<file path="src/rtl/delay_sum_beamformer_if.sv">
// Stream and config bundle for delay_sum_beamformer: frame input, per-channel
// delay programming and beamformed sample output (valid/ready on both streams).
interface delay_sum_beamformer_if #(
  parameter int NUM_CHANNELS = 4,
  parameter int SAMPLE_BITS  = 16,
  parameter int DEPTH        = 16,
  parameter int DELAY_BITS   = $clog2(DEPTH),
  parameter int CH_BITS      = $clog2(NUM_CHANNELS)
);
  logic                                  in_valid;
  logic                                  in_ready;
  logic [NUM_CHANNELS*SAMPLE_BITS-1:0]   in_data;
  logic                                  cfg_valid;
  logic [CH_BITS-1:0]                    cfg_channel;
  logic [DELAY_BITS-1:0]                 cfg_delay;
  logic                                  out_valid;
  logic                                  out_ready;
  logic [SAMPLE_BITS-1:0]                out_data;

  modport master (
    output in_valid, in_data, cfg_valid, cfg_channel, cfg_delay, out_ready,
    input  in_ready, out_valid, out_data
  );

  modport slave (
    input  in_valid, in_data, cfg_valid, cfg_channel, cfg_delay, out_ready,
    output in_ready, out_valid, out_data
  );
endinterface

</file>
<file path="src/rtl/delay_sum_beamformer.sv">
// Delay-and-sum beamformer: per-channel circular history, programmable delays, sequential sum.
// Optional macro BEAMFORMER_SATURATE_EN: output saturated full sum instead of the channel mean.
module delay_sum_beamformer #(
  parameter int NUM_CHANNELS = 4,
  parameter int SAMPLE_BITS  = 16,
  parameter int DEPTH        = 16,
  parameter int DELAY_BITS   = $clog2(DEPTH),
  parameter int CH_BITS      = $clog2(NUM_CHANNELS)
) (
  input  logic                   clk,
  input  logic                   reset,
  delay_sum_beamformer_if.slave  bus,
  output logic                   busy
);
  localparam int ACC_BITS  = SAMPLE_BITS + CH_BITS;
  localparam int FILL_BITS = DELAY_BITS + 1;

  typedef enum logic [1:0] {IDLE, ACCUM, OUTPUT} state_t;

  state_t                        state_q, state_d;
  logic [CH_BITS-1:0]            ch_idx_q, ch_idx_d;
  logic [DELAY_BITS-1:0]         wr_ptr_q, wr_ptr_d;
  logic [FILL_BITS-1:0]          fill_q, fill_d;
  logic signed [ACC_BITS-1:0]    acc_q, acc_d;
  logic                          out_valid_q, out_valid_d;
  logic [SAMPLE_BITS-1:0]        out_data_q, out_data_d;
  logic [DELAY_BITS-1:0]         shadow_q [NUM_CHANNELS];
  logic [DELAY_BITS-1:0]         shadow_d [NUM_CHANNELS];
  logic [DELAY_BITS-1:0]         active_q [NUM_CHANNELS];
  logic [DELAY_BITS-1:0]         active_d [NUM_CHANNELS];

  // History is deliberately left out of reset; the fill count masks stale frames.
  logic signed [SAMPLE_BITS-1:0] hist_mem [NUM_CHANNELS][DEPTH];

  logic                          accept;
  logic [DELAY_BITS-1:0]         rd_delay;
  logic [DELAY_BITS-1:0]         rd_idx;
  logic signed [SAMPLE_BITS-1:0] rd_sample;
  logic signed [ACC_BITS-1:0]    contrib;
  logic signed [ACC_BITS-1:0]    acc_next;

`ifdef BEAMFORMER_SATURATE_EN
  localparam logic signed [ACC_BITS-1:0] SAT_MAX =
    ACC_BITS'((64'sd1 <<< (SAMPLE_BITS - 1)) - 64'sd1);
  localparam logic signed [ACC_BITS-1:0] SAT_MIN = ~SAT_MAX;
`endif

  assign accept    = bus.in_valid && (state_q == IDLE);
  assign rd_delay  = active_q[ch_idx_q];
  assign rd_idx    = wr_ptr_q - rd_delay;
  assign rd_sample = hist_mem[ch_idx_q][rd_idx];
  // fill_q already counts the frame being summed, so delay 0 always contributes.
  assign contrib   = ({1'b0, rd_delay} >= fill_q) ? '0
                   : {{CH_BITS{rd_sample[SAMPLE_BITS-1]}}, rd_sample};
  assign acc_next  = acc_q + contrib;

  assign bus.in_ready  = (state_q == IDLE);
  assign busy          = (state_q != IDLE);
  assign bus.out_valid = out_valid_q;
  assign bus.out_data  = out_data_q;

  always_comb begin
    state_d     = state_q;
    ch_idx_d    = ch_idx_q;
    wr_ptr_d    = wr_ptr_q;
    fill_d      = fill_q;
    acc_d       = acc_q;
    out_valid_d = out_valid_q;
    out_data_d  = out_data_q;
    shadow_d    = shadow_q;
    active_d    = active_q;

    // Every CH_BITS index is a real channel because the count is a power of two.
    if (bus.cfg_valid) begin
      shadow_d[bus.cfg_channel] = bus.cfg_delay;
    end

    case (state_q)
      IDLE: begin
        if (accept) begin
          active_d = shadow_q;
          acc_d    = '0;
          ch_idx_d = '0;
          fill_d   = (fill_q == FILL_BITS'(DEPTH)) ? fill_q : fill_q + 1'b1;
          state_d  = ACCUM;
        end
      end
      ACCUM: begin
        acc_d    = acc_next;
        ch_idx_d = ch_idx_q + 1'b1;
        if (ch_idx_q == CH_BITS'(NUM_CHANNELS - 1)) begin
          wr_ptr_d    = wr_ptr_q + 1'b1;
          out_valid_d = 1'b1;
          state_d     = OUTPUT;
`ifdef BEAMFORMER_SATURATE_EN
          if (acc_next > SAT_MAX) begin
            out_data_d = SAT_MAX[SAMPLE_BITS-1:0];
          end else if (acc_next < SAT_MIN) begin
            out_data_d = SAT_MIN[SAMPLE_BITS-1:0];
          end else begin
            out_data_d = SAMPLE_BITS'(acc_next);
          end
`else
          out_data_d = SAMPLE_BITS'(acc_next >>> CH_BITS);
`endif
        end
      end
      OUTPUT: begin
        if (bus.out_ready) begin
          out_valid_d = 1'b0;
          state_d     = IDLE;
        end
      end
      default: state_d = IDLE;
    endcase
  end

  always_ff @(posedge clk or posedge reset) begin
    if (reset) begin
      state_q     <= IDLE;
      ch_idx_q    <= '0;
      wr_ptr_q    <= '0;
      fill_q      <= '0;
      acc_q       <= '0;
      out_valid_q <= 1'b0;
      out_data_q  <= '0;
      for (int c = 0; c < NUM_CHANNELS; c++) begin
        shadow_q[c] <= '0;
        active_q[c] <= '0;
      end
    end else begin
      state_q     <= state_d;
      ch_idx_q    <= ch_idx_d;
      wr_ptr_q    <= wr_ptr_d;
      fill_q      <= fill_d;
      acc_q       <= acc_d;
      out_valid_q <= out_valid_d;
      out_data_q  <= out_data_d;
      shadow_q    <= shadow_d;
      active_q    <= active_d;
    end
  end

  always_ff @(posedge clk) begin
    if (accept) begin
      for (int c = 0; c < NUM_CHANNELS; c++) begin
        hist_mem[c][wr_ptr_q] <= bus.in_data[c*SAMPLE_BITS +: SAMPLE_BITS];
      end
    end
  end
endmodule

</file>
<file path="src/flat_wrapper.sv">
// flat-port wrapper written by rule: the top's interface ports become plain ports
module delay_sum_beamformer_flat 
#(
  parameter int NUM_CHANNELS = 4,
  parameter int SAMPLE_BITS  = 16,
  parameter int DEPTH        = 16,
  parameter int DELAY_BITS   = $clog2(DEPTH),
  parameter int CH_BITS      = $clog2(NUM_CHANNELS)
)
  (clk, reset, busy, bus_in_valid, bus_in_data, bus_cfg_valid, bus_cfg_channel, bus_cfg_delay, bus_out_ready, bus_in_ready, bus_out_valid, bus_out_data);
  delay_sum_beamformer_if #(.NUM_CHANNELS(NUM_CHANNELS), .SAMPLE_BITS(SAMPLE_BITS), .DEPTH(DEPTH), .DELAY_BITS(DELAY_BITS), .CH_BITS(CH_BITS)) bus_i ();
  input  logic clk;
  input  logic reset;
  output logic busy;
  input wire logic [$bits(bus_i.in_valid)-1:0] bus_in_valid;
  input wire logic [$bits(bus_i.in_data)-1:0] bus_in_data;
  input wire logic [$bits(bus_i.cfg_valid)-1:0] bus_cfg_valid;
  input wire logic [$bits(bus_i.cfg_channel)-1:0] bus_cfg_channel;
  input wire logic [$bits(bus_i.cfg_delay)-1:0] bus_cfg_delay;
  input wire logic [$bits(bus_i.out_ready)-1:0] bus_out_ready;
  output wire logic [$bits(bus_i.in_ready)-1:0] bus_in_ready;
  output wire logic [$bits(bus_i.out_valid)-1:0] bus_out_valid;
  output wire logic [$bits(bus_i.out_data)-1:0] bus_out_data;
  assign bus_i.in_valid = bus_in_valid;
  assign bus_i.in_data = bus_in_data;
  assign bus_i.cfg_valid = bus_cfg_valid;
  assign bus_i.cfg_channel = bus_cfg_channel;
  assign bus_i.cfg_delay = bus_cfg_delay;
  assign bus_i.out_ready = bus_out_ready;
  assign bus_in_ready = bus_i.in_ready;
  assign bus_out_valid = bus_i.out_valid;
  assign bus_out_data = bus_i.out_data;
  delay_sum_beamformer #(.NUM_CHANNELS(NUM_CHANNELS), .SAMPLE_BITS(SAMPLE_BITS), .DEPTH(DEPTH), .DELAY_BITS(DELAY_BITS), .CH_BITS(CH_BITS)) u_core (.clk(clk), .reset(reset), .bus(bus_i), .busy(busy));
endmodule
</file>
<file path="config.mk">
export PLATFORM = asap7
export DESIGN_NAME = delay_sum_beamformer_flat
export DESIGN_NICKNAME = d
export VERILOG_FILES = /design/src/rtl/delay_sum_beamformer_if.sv /design/src/rtl/delay_sum_beamformer.sv /design/src/flat_wrapper.sv
export SDC_FILE = /design/constraint.sdc
export NUM_CORES = 1
export LEC_CHECK = 0
export ABC_AREA = 0
export BUFFER_PORTS_ARGS = -buffer_cell BUFx2_ASAP7_75t_R
export CAP_MARGIN = 10
export CORE_ASPECT_RATIO = 2
export CORE_UTILIZATION = 45
export CORNER = WC
export DETAILED_ROUTE_END_ITERATION = 6
export GPL_TIMING_DRIVEN = 0
export PLACE_DENSITY_LB_ADDON = 0.1
export SETUP_SLACK_MARGIN = 40.0
export SLEW_MARGIN = 10
export SYNTH_ARGS = -nofsm -noshare
export SYNTH_HDL_FRONTEND = slang
export SYNTH_SLANG_ARGS = --single-unit
</file>
<file path="constraint.sdc">
# times in ps, capacitances in fF
create_clock -name clk -period 1800 [get_ports clk]
set_input_delay 90 -clock clk [delete_from_list [all_inputs] [get_ports clk]]
set_output_delay 90 -clock clk [all_outputs]
set_load 1 [all_outputs]
</file>
<file path="asap7_excerpts/config.mk">
# Excerpt of asap7/config.mk
# The design's config.mk overrides what is set with ?=.
export DONT_USE_CELLS          = *x1p*_ASAP7* *xp*_ASAP7*
export DONT_USE_CELLS          += SDF* ICG*
export MIN_ROUTING_LAYER       ?= M2
export MIN_CLK_ROUTING_LAYER   ?= M4
export MAX_ROUTING_LAYER       ?= M7
</file>
<file path="asap7_excerpts/tech.lef">
# Excerpt of asap7/lef/asap7_tech_1x_201209.lef
LAYER M1
  TYPE ROUTING ;
  DIRECTION VERTICAL ;
  PITCH 0.036 ;
  WIDTH 0.018 ;
END M1
LAYER M2
  TYPE ROUTING ;
  DIRECTION HORIZONTAL ;
  WIDTH 0.018 ;
  PITCH 0.045 0.036 ;
END M2
LAYER M3
  TYPE ROUTING ;
  DIRECTION VERTICAL ;
  PITCH 0.036 ;
  WIDTH 0.018 ;
END M3
LAYER M4
  TYPE ROUTING ;
  DIRECTION HORIZONTAL ;
  PITCH 0.048 ;
  WIDTH 0.024 ;
END M4
LAYER M5
  TYPE ROUTING ;
  DIRECTION VERTICAL ;
  PITCH 0.048 ;
  WIDTH 0.024 ;
END M5
LAYER M6
  TYPE ROUTING ;
  DIRECTION HORIZONTAL ;
  PITCH 0.064 ;
  WIDTH 0.032 ;
END M6
LAYER M7
  TYPE ROUTING ;
  DIRECTION VERTICAL ;
  PITCH 0.064 ;
  WIDTH 0.032 ;
  TYPE ROUTING ;
  DIRECTION VERTICAL ;
END M7
# Excerpt of asap7/lef/asap7sc7p5t_28_R_1x_220121a.lef
SITE asap7sc7p5t
  CLASS CORE ;
  SIZE 0.054 BY 0.270 ;
END asap7sc7p5t
</file>
<file path="asap7_excerpts/setRC.tcl">
# Excerpt of asap7/setRC.tcl
# kohm/um and fF/um, for estimates until the routed wires are extracted.
set_layer_rc -layer M2 -resistance 4.62311E-02 -capacitance 1.84542E-01
set_layer_rc -layer M3 -resistance 3.63251E-02 -capacitance 1.53955E-01
set_layer_rc -layer M4 -resistance 2.03083E-02 -capacitance 1.89434E-01
set_layer_rc -layer M5 -resistance 1.93005E-02 -capacitance 1.71593E-01
set_layer_rc -layer M6 -resistance 1.18619E-02 -capacitance 1.76146E-01
set_layer_rc -layer M7 -resistance 1.25311E-02 -capacitance 1.47030E-01
set_wire_rc -signal -resistance 3.23151E-02 -capacitance 1.73323E-01
set_wire_rc -clock -resistance 5.13971E-02 -capacitance 1.44549E-01
</file>
<file path="asap7_excerpts/cells.lib">
/* Excerpt of the cell library that the flow read, with its values unchanged. It holds, for a
   selection of cell families, the type with the most instances after synthesis. Some cells of the
   worst setup path after synthesis are included. Some of that path's arcs have their delay table,
   in full. Of an arc's conditions, only those that set its delay on the path are kept. Units and
   nominal conditions, the same in each file, are given once. Everything else is left out. */
/* asap7/lib/NLDM/asap7sc7p5t_AO_RVT_SS_nldm_211120.lib.gz */
library (asap7sc7p5t_AO_RVT_SS_nldm_211120) {
  delay_model : table_lookup;
  capacitive_load_unit (1,ff);
  leakage_power_unit : "1pW";
  time_unit : "1ps";
  voltage_unit : "1V";
  nom_temperature : 100;
  nom_voltage : 0.63;
  operating_conditions (PVT_0P63V_100C) {
    process : 1;
    temperature : 100;
    voltage : 0.63;
  }
  lu_table_template (delay_template_7x7_x1) {
    variable_1 : input_net_transition;
    variable_2 : total_output_net_capacitance;
  }
  cell (AO21x1_ASAP7_75t_R) {
    area : 0.08748;
    leakage_power () {
      value : 1595.57;
    }
    pin (Y) {
      direction : output;
      function : "(A1 * A2) + (B)";
    }
    pin (A1) {
      direction : input;
      capacitance : 0.514506;
    }
    pin (A2) {
      direction : input;
      capacitance : 0.528252;
    }
    pin (B) {
      direction : input;
      capacitance : 0.529141;
    }
  }
  cell (AO22x1_ASAP7_75t_R) {
    area : 0.13122;
    pin (Y) {
      direction : output;
      function : "(A1 * A2) + (B1 * B2)";
      timing () {
        related_pin : "B1";
        timing_sense : positive_unate;
        timing_type : combinational;
        when : "(!A1 * A2 * B2)";
        cell_fall (delay_template_7x7_x1) {
          index_1 ("5, 10, 20, 40, 80, 160, 320");
          index_2 ("0.72, 1.44, 2.88, 5.76, 11.52, 23.04, 46.08");
          values ( \
            "37.3348, 42.4118, 50.8744, 65.8239, 94.1806, 150.077, 261.527", \
            "38.6059, 43.6592, 52.1315, 67.0825, 95.4325, 151.338, 262.787", \
            "41.4585, 46.5315, 54.9973, 69.9591, 98.3097, 154.228, 265.68", \
            "47.8539, 52.953, 61.3617, 76.3129, 104.683, 160.618, 272.087", \
            "58.5757, 63.8016, 72.3839, 87.403, 115.818, 171.708, 283.161", \
            "73.2411, 78.7312, 87.6876, 102.851, 131.511, 187.557, 298.952", \
            "92.6955, 98.7728, 108.22, 124.109, 152.831, 209.077, 320.967" \
          );
        }
      }
    }
    pin (A1) {
      direction : input;
      capacitance : 0.347415;
    }
    pin (A2) {
      direction : input;
      capacitance : 0.380679;
    }
    pin (B1) {
      direction : input;
      capacitance : 0.36981;
    }
    pin (B2) {
      direction : input;
      capacitance : 0.395381;
    }
  }
}
/* asap7/lib/NLDM/asap7sc7p5t_INVBUF_RVT_SS_nldm_220122.lib.gz */
library (asap7sc7p5t_INVBUF_RVT_SS_nldm_211120) {
  lu_table_template (delay_template_7x7_x1) {
    variable_1 : input_net_transition;
    variable_2 : total_output_net_capacitance;
  }
  cell (BUFx2_ASAP7_75t_R) {
    area : 0.0729;
    leakage_power () {
      value : 1885.9;
    }
    pin (Y) {
      direction : output;
      function : "A";
      timing () {
        related_pin : "A";
        timing_sense : positive_unate;
        timing_type : combinational;
        cell_rise (delay_template_7x7_x1) {
          index_1 ("5, 10, 20, 40, 80, 160, 320");
          index_2 ("1.44, 2.88, 5.76, 11.52, 23.04, 46.08, 92.16");
          values ( \
            "24.4071, 29.7048, 39.3654, 58.0474, 95.0163, 168.819, 316.285", \
            "26.3042, 31.6256, 41.1868, 59.9505, 96.839, 170.67, 318.201", \
            "29.897, 35.1704, 44.8399, 63.53, 100.531, 174.337, 321.807", \
            "36.702, 41.9959, 51.6744, 70.2806, 107.291, 181.112, 328.579", \
            "46.8935, 52.3365, 62.1418, 80.8792, 117.768, 191.583, 339.081", \
            "60.9308, 66.7068, 76.5867, 95.437, 132.318, 205.994, 353.48", \
            "79.8397, 86.3696, 96.8407, 115.442, 152.355, 226.391, 373.977" \
          );
        }
      }
    }
    pin (A) {
      direction : input;
      capacitance : 0.5065;
    }
  }
}
/* asap7/lib/NLDM/asap7sc7p5t_SEQ_RVT_SS_nldm_220123.lib */
library (asap7sc7p5t_SEQ_RVT_SS_nldm_220123) {
  cell (DFFHQNx1_ASAP7_75t_R) {
    area : 0.2916;
    leakage_power () {
      value : 3148.24;
    }
    pin (QN) {
      direction : output;
      function : "IQN";
    }
    pin (CLK) {
      direction : input;
      capacitance : 0.446638;
    }
    pin (D) {
      direction : input;
      capacitance : 0.524726;
    }
    ff (IQN,IQNN) {
      clocked_on : "CLK";
      next_state : "!D";
    }
  }
}
/* asap7/lib/NLDM/asap7sc7p5t_SIMPLE_RVT_SS_nldm_211120.lib.gz */
library (asap7sc7p5t_SIMPLE_RVT_SS_nldm_211120) {
  lu_table_template (delay_template_7x7_x1) {
    variable_1 : input_net_transition;
    variable_2 : total_output_net_capacitance;
  }
  cell (AND2x4_ASAP7_75t_R) {
    area : 0.1458;
    pin (Y) {
      direction : output;
      function : "(A * B)";
      timing () {
        related_pin : "A";
        timing_sense : positive_unate;
        timing_type : combinational;
        cell_fall (delay_template_7x7_x1) {
          index_1 ("5, 10, 20, 40, 80, 160, 320");
          index_2 ("2.88, 5.76, 11.52, 23.04, 46.08, 92.16, 184.32");
          values ( \
            "28.6154, 33.2683, 41.2069, 55.7248, 83.9237, 139.918, 251.681", \
            "30.2668, 34.9419, 42.8763, 57.4039, 85.6072, 141.6, 253.367", \
            "33.8165, 38.4801, 46.4199, 60.959, 89.1822, 145.18, 256.948", \
            "41.166, 45.7894, 53.7064, 68.2705, 96.4793, 152.477, 264.248", \
            "52.9337, 57.8123, 65.9665, 80.587, 108.803, 164.814, 276.547", \
            "68.7094, 74.0895, 82.6853, 97.5509, 125.807, 181.814, 293.544", \
            "90.0822, 96.0803, 105.4, 120.829, 149.275, 205.306, 317.226" \
          );
        }
      }
    }
    pin (A) {
      direction : input;
      capacitance : 0.952813;
    }
    pin (B) {
      direction : input;
      capacitance : 0.914873;
    }
  }
  cell (NAND2x1_ASAP7_75t_R) {
    area : 0.08748;
    leakage_power () {
      value : 1019.9;
    }
    pin (Y) {
      direction : output;
      function : "(!A) + (!B)";
    }
    pin (A) {
      direction : input;
      capacitance : 0.924899;
    }
    pin (B) {
      direction : input;
      capacitance : 0.924444;
    }
  }
  cell (NOR2x1_ASAP7_75t_R) {
    area : 0.08748;
    leakage_power () {
      value : 1352.53;
    }
    pin (Y) {
      direction : output;
      function : "(!A * !B)";
    }
    pin (A) {
      direction : input;
      capacitance : 0.940205;
    }
    pin (B) {
      direction : input;
      capacitance : 0.955654;
    }
  }
}
</file>
* Cells and area after synthesis, for the excerpt's cell types
Instances and area:
- AO21x1 | number 1065, total area 93.166 µm²
- DFFHQNx1 | number 1024, total area 298.598 µm²
- NOR2x1 | number 868, total area 75.933 µm²
- BUFx2 | number 552, total area 40.241 µm²
- NAND2x1 | number 386, total area 33.767 µm²
- AO22x1 | number 11, total area 1.443 µm²
- AND2x4 | number 1, total area 0.146 µm²
- other types (43) | number 2043, total area 230.583 µm²
- all cells | number 5950, total area 773.877 µm²

* Cell delays on the worst setup path before layout
OpenSTA, ideal clock, no wires.
Launch: path type register to register, launch clock arrival 0.0 ps
Arcs:
- DFFASRHQNx1 | pins CLK -> QN, edge in and out rise -> fall, input transition 0.0 ps, fanout 1, load 1.12 fF, arc delay 83.7 ps
- BUFx6f | pins A -> Y, edge in and out fall -> fall, input transition 40.5 ps, fanout 10, load 6.56 fF, arc delay 40.0 ps
- AND2x4 | pins A -> Y, edge in and out fall -> fall, input transition 18.9 ps, fanout 3, load 2.36 fF, arc delay 32.6 ps
- AO21x1 | pins B -> Y, edge in and out fall -> fall, input transition 15.5 ps, fanout 1, load 1.12 fF, arc delay 36.4 ps
- BUFx6f | pins A -> Y, edge in and out fall -> fall, input transition 20.2 ps, fanout 10, load 6.51 fF, arc delay 33.0 ps
- OA21x2 | pins A1 -> Y, edge in and out fall -> fall, input transition 18.3 ps, fanout 1, load 1.12 fF, arc delay 38.3 ps
- BUFx6f | pins A -> Y, edge in and out fall -> fall, input transition 17.3 ps, fanout 10, load 7.29 fF, arc delay 32.7 ps
- INVx3 | pins A -> Y, edge in and out fall -> rise, input transition 19.5 ps, fanout 9, load 5.31 fF, arc delay 21.5 ps
- BUFx2 | pins A -> Y, edge in and out rise -> rise, input transition 29.6 ps, fanout 10, load 5.48 fF, arc delay 47.2 ps
- BUFx2 | pins A -> Y, edge in and out rise -> rise, input transition 44.5 ps, fanout 10, load 6.03 fF, arc delay 53.7 ps
- FAx1 | pins CI -> SN, edge in and out rise -> rise, input transition 48.5 ps, fanout 7, load 3.74 fF, arc delay 147.9 ps
- INVx1 | pins A -> Y, edge in and out rise -> fall, input transition 183.5 ps, fanout 3, load 1.58 fF, arc delay 47.8 ps
- [... 3 more ...]
- AO22x1 | pins B1 -> Y, edge in and out fall -> fall, input transition 21.0 ps, fanout 2, load 1.37 fF, arc delay 46.4 ps
- AO21x1 | pins A2 -> Y, edge in and out fall -> fall, input transition 24.5 ps, fanout 1, load 0.51 fF, arc delay 32.7 ps
- BUFx2 | pins A -> Y, edge in and out fall -> fall, input transition 13.7 ps, fanout 2, load 3.01 fF, arc delay 35.7 ps
- FAx1 | pins B -> CON, edge in and out fall -> rise, input transition 22.5 ps, fanout 3, load 2.03 fF, arc delay 53.3 ps
- AOI221x1 | pins A1 -> Y, edge in and out rise -> fall, input transition 92.3 ps, fanout 1, load 0.45 fF, arc delay 44.2 ps
- AO221x1 | pins C -> Y, edge in and out fall -> fall, input transition 46.1 ps, fanout 2, load 1.74 fF, arc delay 61.1 ps
- AO211x2 | pins A1 -> Y, edge in and out fall -> fall, input transition 29.4 ps, fanout 3, load 2.27 fF, arc delay 44.1 ps
- AOI211x1 | pins A2 -> Y, edge in and out fall -> rise, input transition 21.3 ps, fanout 3, load 1.98 fF, arc delay 35.7 ps
- NOR2x1 | pins B -> Y, edge in and out rise -> fall, input transition 57.8 ps, fanout 2, load 1.62 fF, arc delay 31.1 ps
- XNOR2x2 | pins B -> Y, edge in and out fall -> rise, input transition 30.9 ps, fanout 2, load 1.37 fF, arc delay 49.6 ps
- AO32x1 | pins A3 -> Y, edge in and out rise -> rise, input transition 19.8 ps, fanout 1, load 0.51 fF, arc delay 34.9 ps
- BUFx2 | pins A -> Y, edge in and out rise -> rise, input transition 20.9 ps, fanout 1, load 0.53 fF, arc delay 26.8 ps
End of the path: arrival 1277.9 ps, required time 1766.7 ps, setup slack 488.8 ps

==> impl_results.md <==
* Crit-path slowest cell: DFFASRHQNx1
* Routed wl M3 at approximately 18,000 um
* Most used cell, CP: BUFx2
* Grt M2 use at 0.353
* Setup slack on the worst flop-to-flop path at 68 ps
* Outcome: completed
* RR Startpoint: u_core.ch_idx_q[0]
* Total congestion overflow at 0
* Buffers on Ports at 93
* M3 GRT Util at 0.469
* CTS H-tree lvls at 2
* Critical R2R Capture: u_core.acc_q[10]
* Cts bufs inserted at 55
* Sequential share of the synthesized area at 0.425
* Clock slew seen by the registers of the worst setup and hold paths at ~27 ps
* Synthesis Warnings at 1
* Core area at about 1700 um^2
* Die ar. at 1900 um^2
* Slew HR at 0.285
* Vias in the first global route at about 53,000
* Switching power at ~1800 uW
* Slew Viols, Final at 0
* Switch share at 0.440
* Final Skew at 19.1 ps
* Most common cell after layout, fill and taps aside: AO21x1
* Half-perimeter wire length after placement at ~28,000 um
* CP arrival at around 1800 ps
* I/O Pins at 94
* Post-synthesis register bit count at 1,104
* Drt first pass iters at 6
* Sequential Power Share at 0.278
* Final setup fails at 0
* Buf/Inv on CP at 11
* Final net count at ~6,300
* PwrDens at slightly below 5000 nW/um^2
* Synthesis-to-layout area growth at 8.23%
* Crit path kind: register to register
* Final period util at 0.962
* Initial DRC count at 1,716
* RSZ-0062 raised after global routing: false
* Antenna Cells at 0
* P_int at between 2000 and 2500 uW
* DR DRC count at 0
* Min Clock Period, post-route at 1732 ps
* Worst slew pin tran at between 200 and 250 ps
* Comb power frac at 0.592
* Setup crit start: u_core.ch_idx_q[0]
* Hold WC Path Type: input port to register
* Via count at between 60,000 and 70,000
* Worst Setup EP: u_core.acc_q[10]
* Maxcap violations at 0
* Fin. Hold Viols at 0
* Routed vias/inst at 9.49
* Fraction of registers with async set/reset at 0.0725
* WL per Instance at ~5.2 um
* Clk root buf: BUFx16f
* Post-synth cell types at 50
* Antenna Nets Post-Route at 0
* Die height at between 60 and 70 um
* Fraction of layout cells with a size suffix above 1 at 0.265
* Tot Pwr at 4030 uW
* Global-route wire length before repair at between 40,000 and 50,000 um
* Fill cells at around 9,100
* Critical Path Stages at 26
* Most used DFF post-synth: DFFHQNx1
* GRT M4 Usage at 0.0689
* Hold WS at approximately 13 ps
* Area of the multi-input gates at roughly 390 um^2
* Delay-heaviest family, CP: buffers and inverters
* Largest fanout on the critical path at 10
* Storage element area at 329 um^2
* Largest net degree at the start of global routing at 34
* M4 WL at 3870 um
* VDD IR-drop max at approximately 0.0021 V
* Highest-count cells in the layout ignoring fill and taps: AO21x1, DFFHQNx1, NOR2x1
* Data required time at the worst endpoint at between 1500 and 2000 ps
* Max frequency at 577 MHz
* Clock buffer depth at 3
* Syn Inst Count at 5,950
* Starting Density at 0.453
* LEAKAGE at around 9.8 uW
* Chip width at about 31 um
* Worst reg2reg path depth at 26
* Critical path's largest stage delay at 127 ps
* Clock Latency Late Sink at approximately 140 ps
* Clock group share of total power at 0.130
* Global route hottest layer: M3
* Tot GR Track Use at 0.217
* Final wirelength at 35,600 um
* DRT M2 WL at 9160 um
* Startpoint types: register
* Rows at between 200 and 250
* Clock sink count at ~1,100
* Syn avg cell area at about 0.13 um^2
* HP Start: bus_in_data[21]
* Post-Syn Area at approximately 770 um^2
* CTS tree: done
* RePlAce Congestion at 0.766
* Worst setup EP type: register
flip-flops by register name, indices dropped and copies added (netlist names):
name,flops
u_core.bus.out_data,16
u_core.wr_ptr_q,4
u_core.shadow_q,16
u_core.ch_idx_q,2
u_core.state_q,2
u_core.bus.out_valid,1
u_core.hist_mem,1024
u_core.active_q,16
u_core.fill_q,5
u_core.acc_q,18
repair_timing:
| action | 4_1_cts | 5_1_grt |
|---|---|---|
| setup buffers | 0 | 0 |
| setup endpoints to repair | 0 | 0 |
| hold buffers | 55 | 0 |
| hold endpoints to repair | 228 | 0 |
| gates resized for setup | 0 | 0 |
cell families (layout without fill, tap and decap cells):
kind of cell             after synthesis  in the layout  share of synthesized area
AO/OA/AOI/OAI                       2000           2000                      0.269
buffers and inverters                799           1052                     0.0672
adder cells (fa/ha/maj)                5              5                    0.00104
AND/OR/NAND/NOR                     2007           2007                      0.231
other                                  1             80                  0.0000565
flip-flops                          1104           1104                      0.425
XOR/XNOR                              34             34                    0.00705
stage by stage:
step                      std cells  setup slack [ps]  setup TNS [ps]   util  area, um^2
after detailed placement       6668               142               0  0.469         801
after CTS                      6823               132               0  0.491         838
after global routing           6823              79.0               0  0.491         838
final                          6823              67.7               0  0.491         838
after floorplan                6029               489               0      -         777
after global placement         6663             -33.7           -39.1  0.469         800
final cells by class:
type / instances / area share
multi-input combinational: 4046 / 0.469
sequential: 1104 / 0.393
buffer: 567 / 0.0499
clock buffer: 86 / 0.0372
tap: 541 / 0.0188
timing repair buffer: 153 / 0.0139
inverter: 232 / 0.0122
tie: 80 / 0.00418
clock inverter: 14 / 0.00190
synthesized netlist by cell type (11+ instances only):
cell         number  area, um^2
AO32x1           57        6.65
OAI21x1          39        4.55
AOI21x1          32        3.73
AO22x1           11        1.44
DFFASRHQNx1      80        30.3
AOI221x1         14        2.86
AO21x1         1065        93.2
AND4x1           56        5.72
OA33x2           14        2.04
NOR2x1          868        75.9
BUFx2           552        40.2
OR4x1            52        5.31
OR3x1           276        24.1
AO211x2          15        3.50
AND5x1           13        1.52
AO221x1          85        12.4
NAND2x1         386        33.8
XNOR2x2          30        4.81
AND3x1          171        15.0
AOI211x1         38        6.65
DFFHQNx1       1024         299
OR2x2            70        6.12
OA21x2          343        35.0
AND2x2           91        7.96
INVx1           230        10.1
OA211x2         240        28.0
metal layers:
layer,part of all wire,vias up
M7,0.0010,-
M6,0.00095,12
M5,0.13,49
M4,0.11,1537
M3,0.50,5965
M2,0.26,36200
M1,-,21100
power by group through the flow:
stage | clock network [uW] | logic (uW) | registers (uW)
after floorplan | 0 | 1640 | 1100
after global placement | 0 | 2270 | 1140
after detailed placement | 0 | 2280 | 1140
after CTS | 517 | 2290 | 1120
after global routing | 532 | 2370 | 1130
final | 522 | 2390 | 1120
how the worst min path moves through the flow:
stage | end | slack [ps] | cells after the start
after floorplan | u_core.active_q[11] | 78 | 1
after global placement | u_core.bus.out_data[5] | 85 | 1
after detailed placement | u_core.active_q[15] | 84 | 1
after CTS | u_core.hist_mem[3][134] | 0.8 | 2
after global routing | u_core.hist_mem[0][212] | 7 | 2
final | u_core.hist_mem[1][133] | 13 | 2
Power figures use the tool's default switching activity.
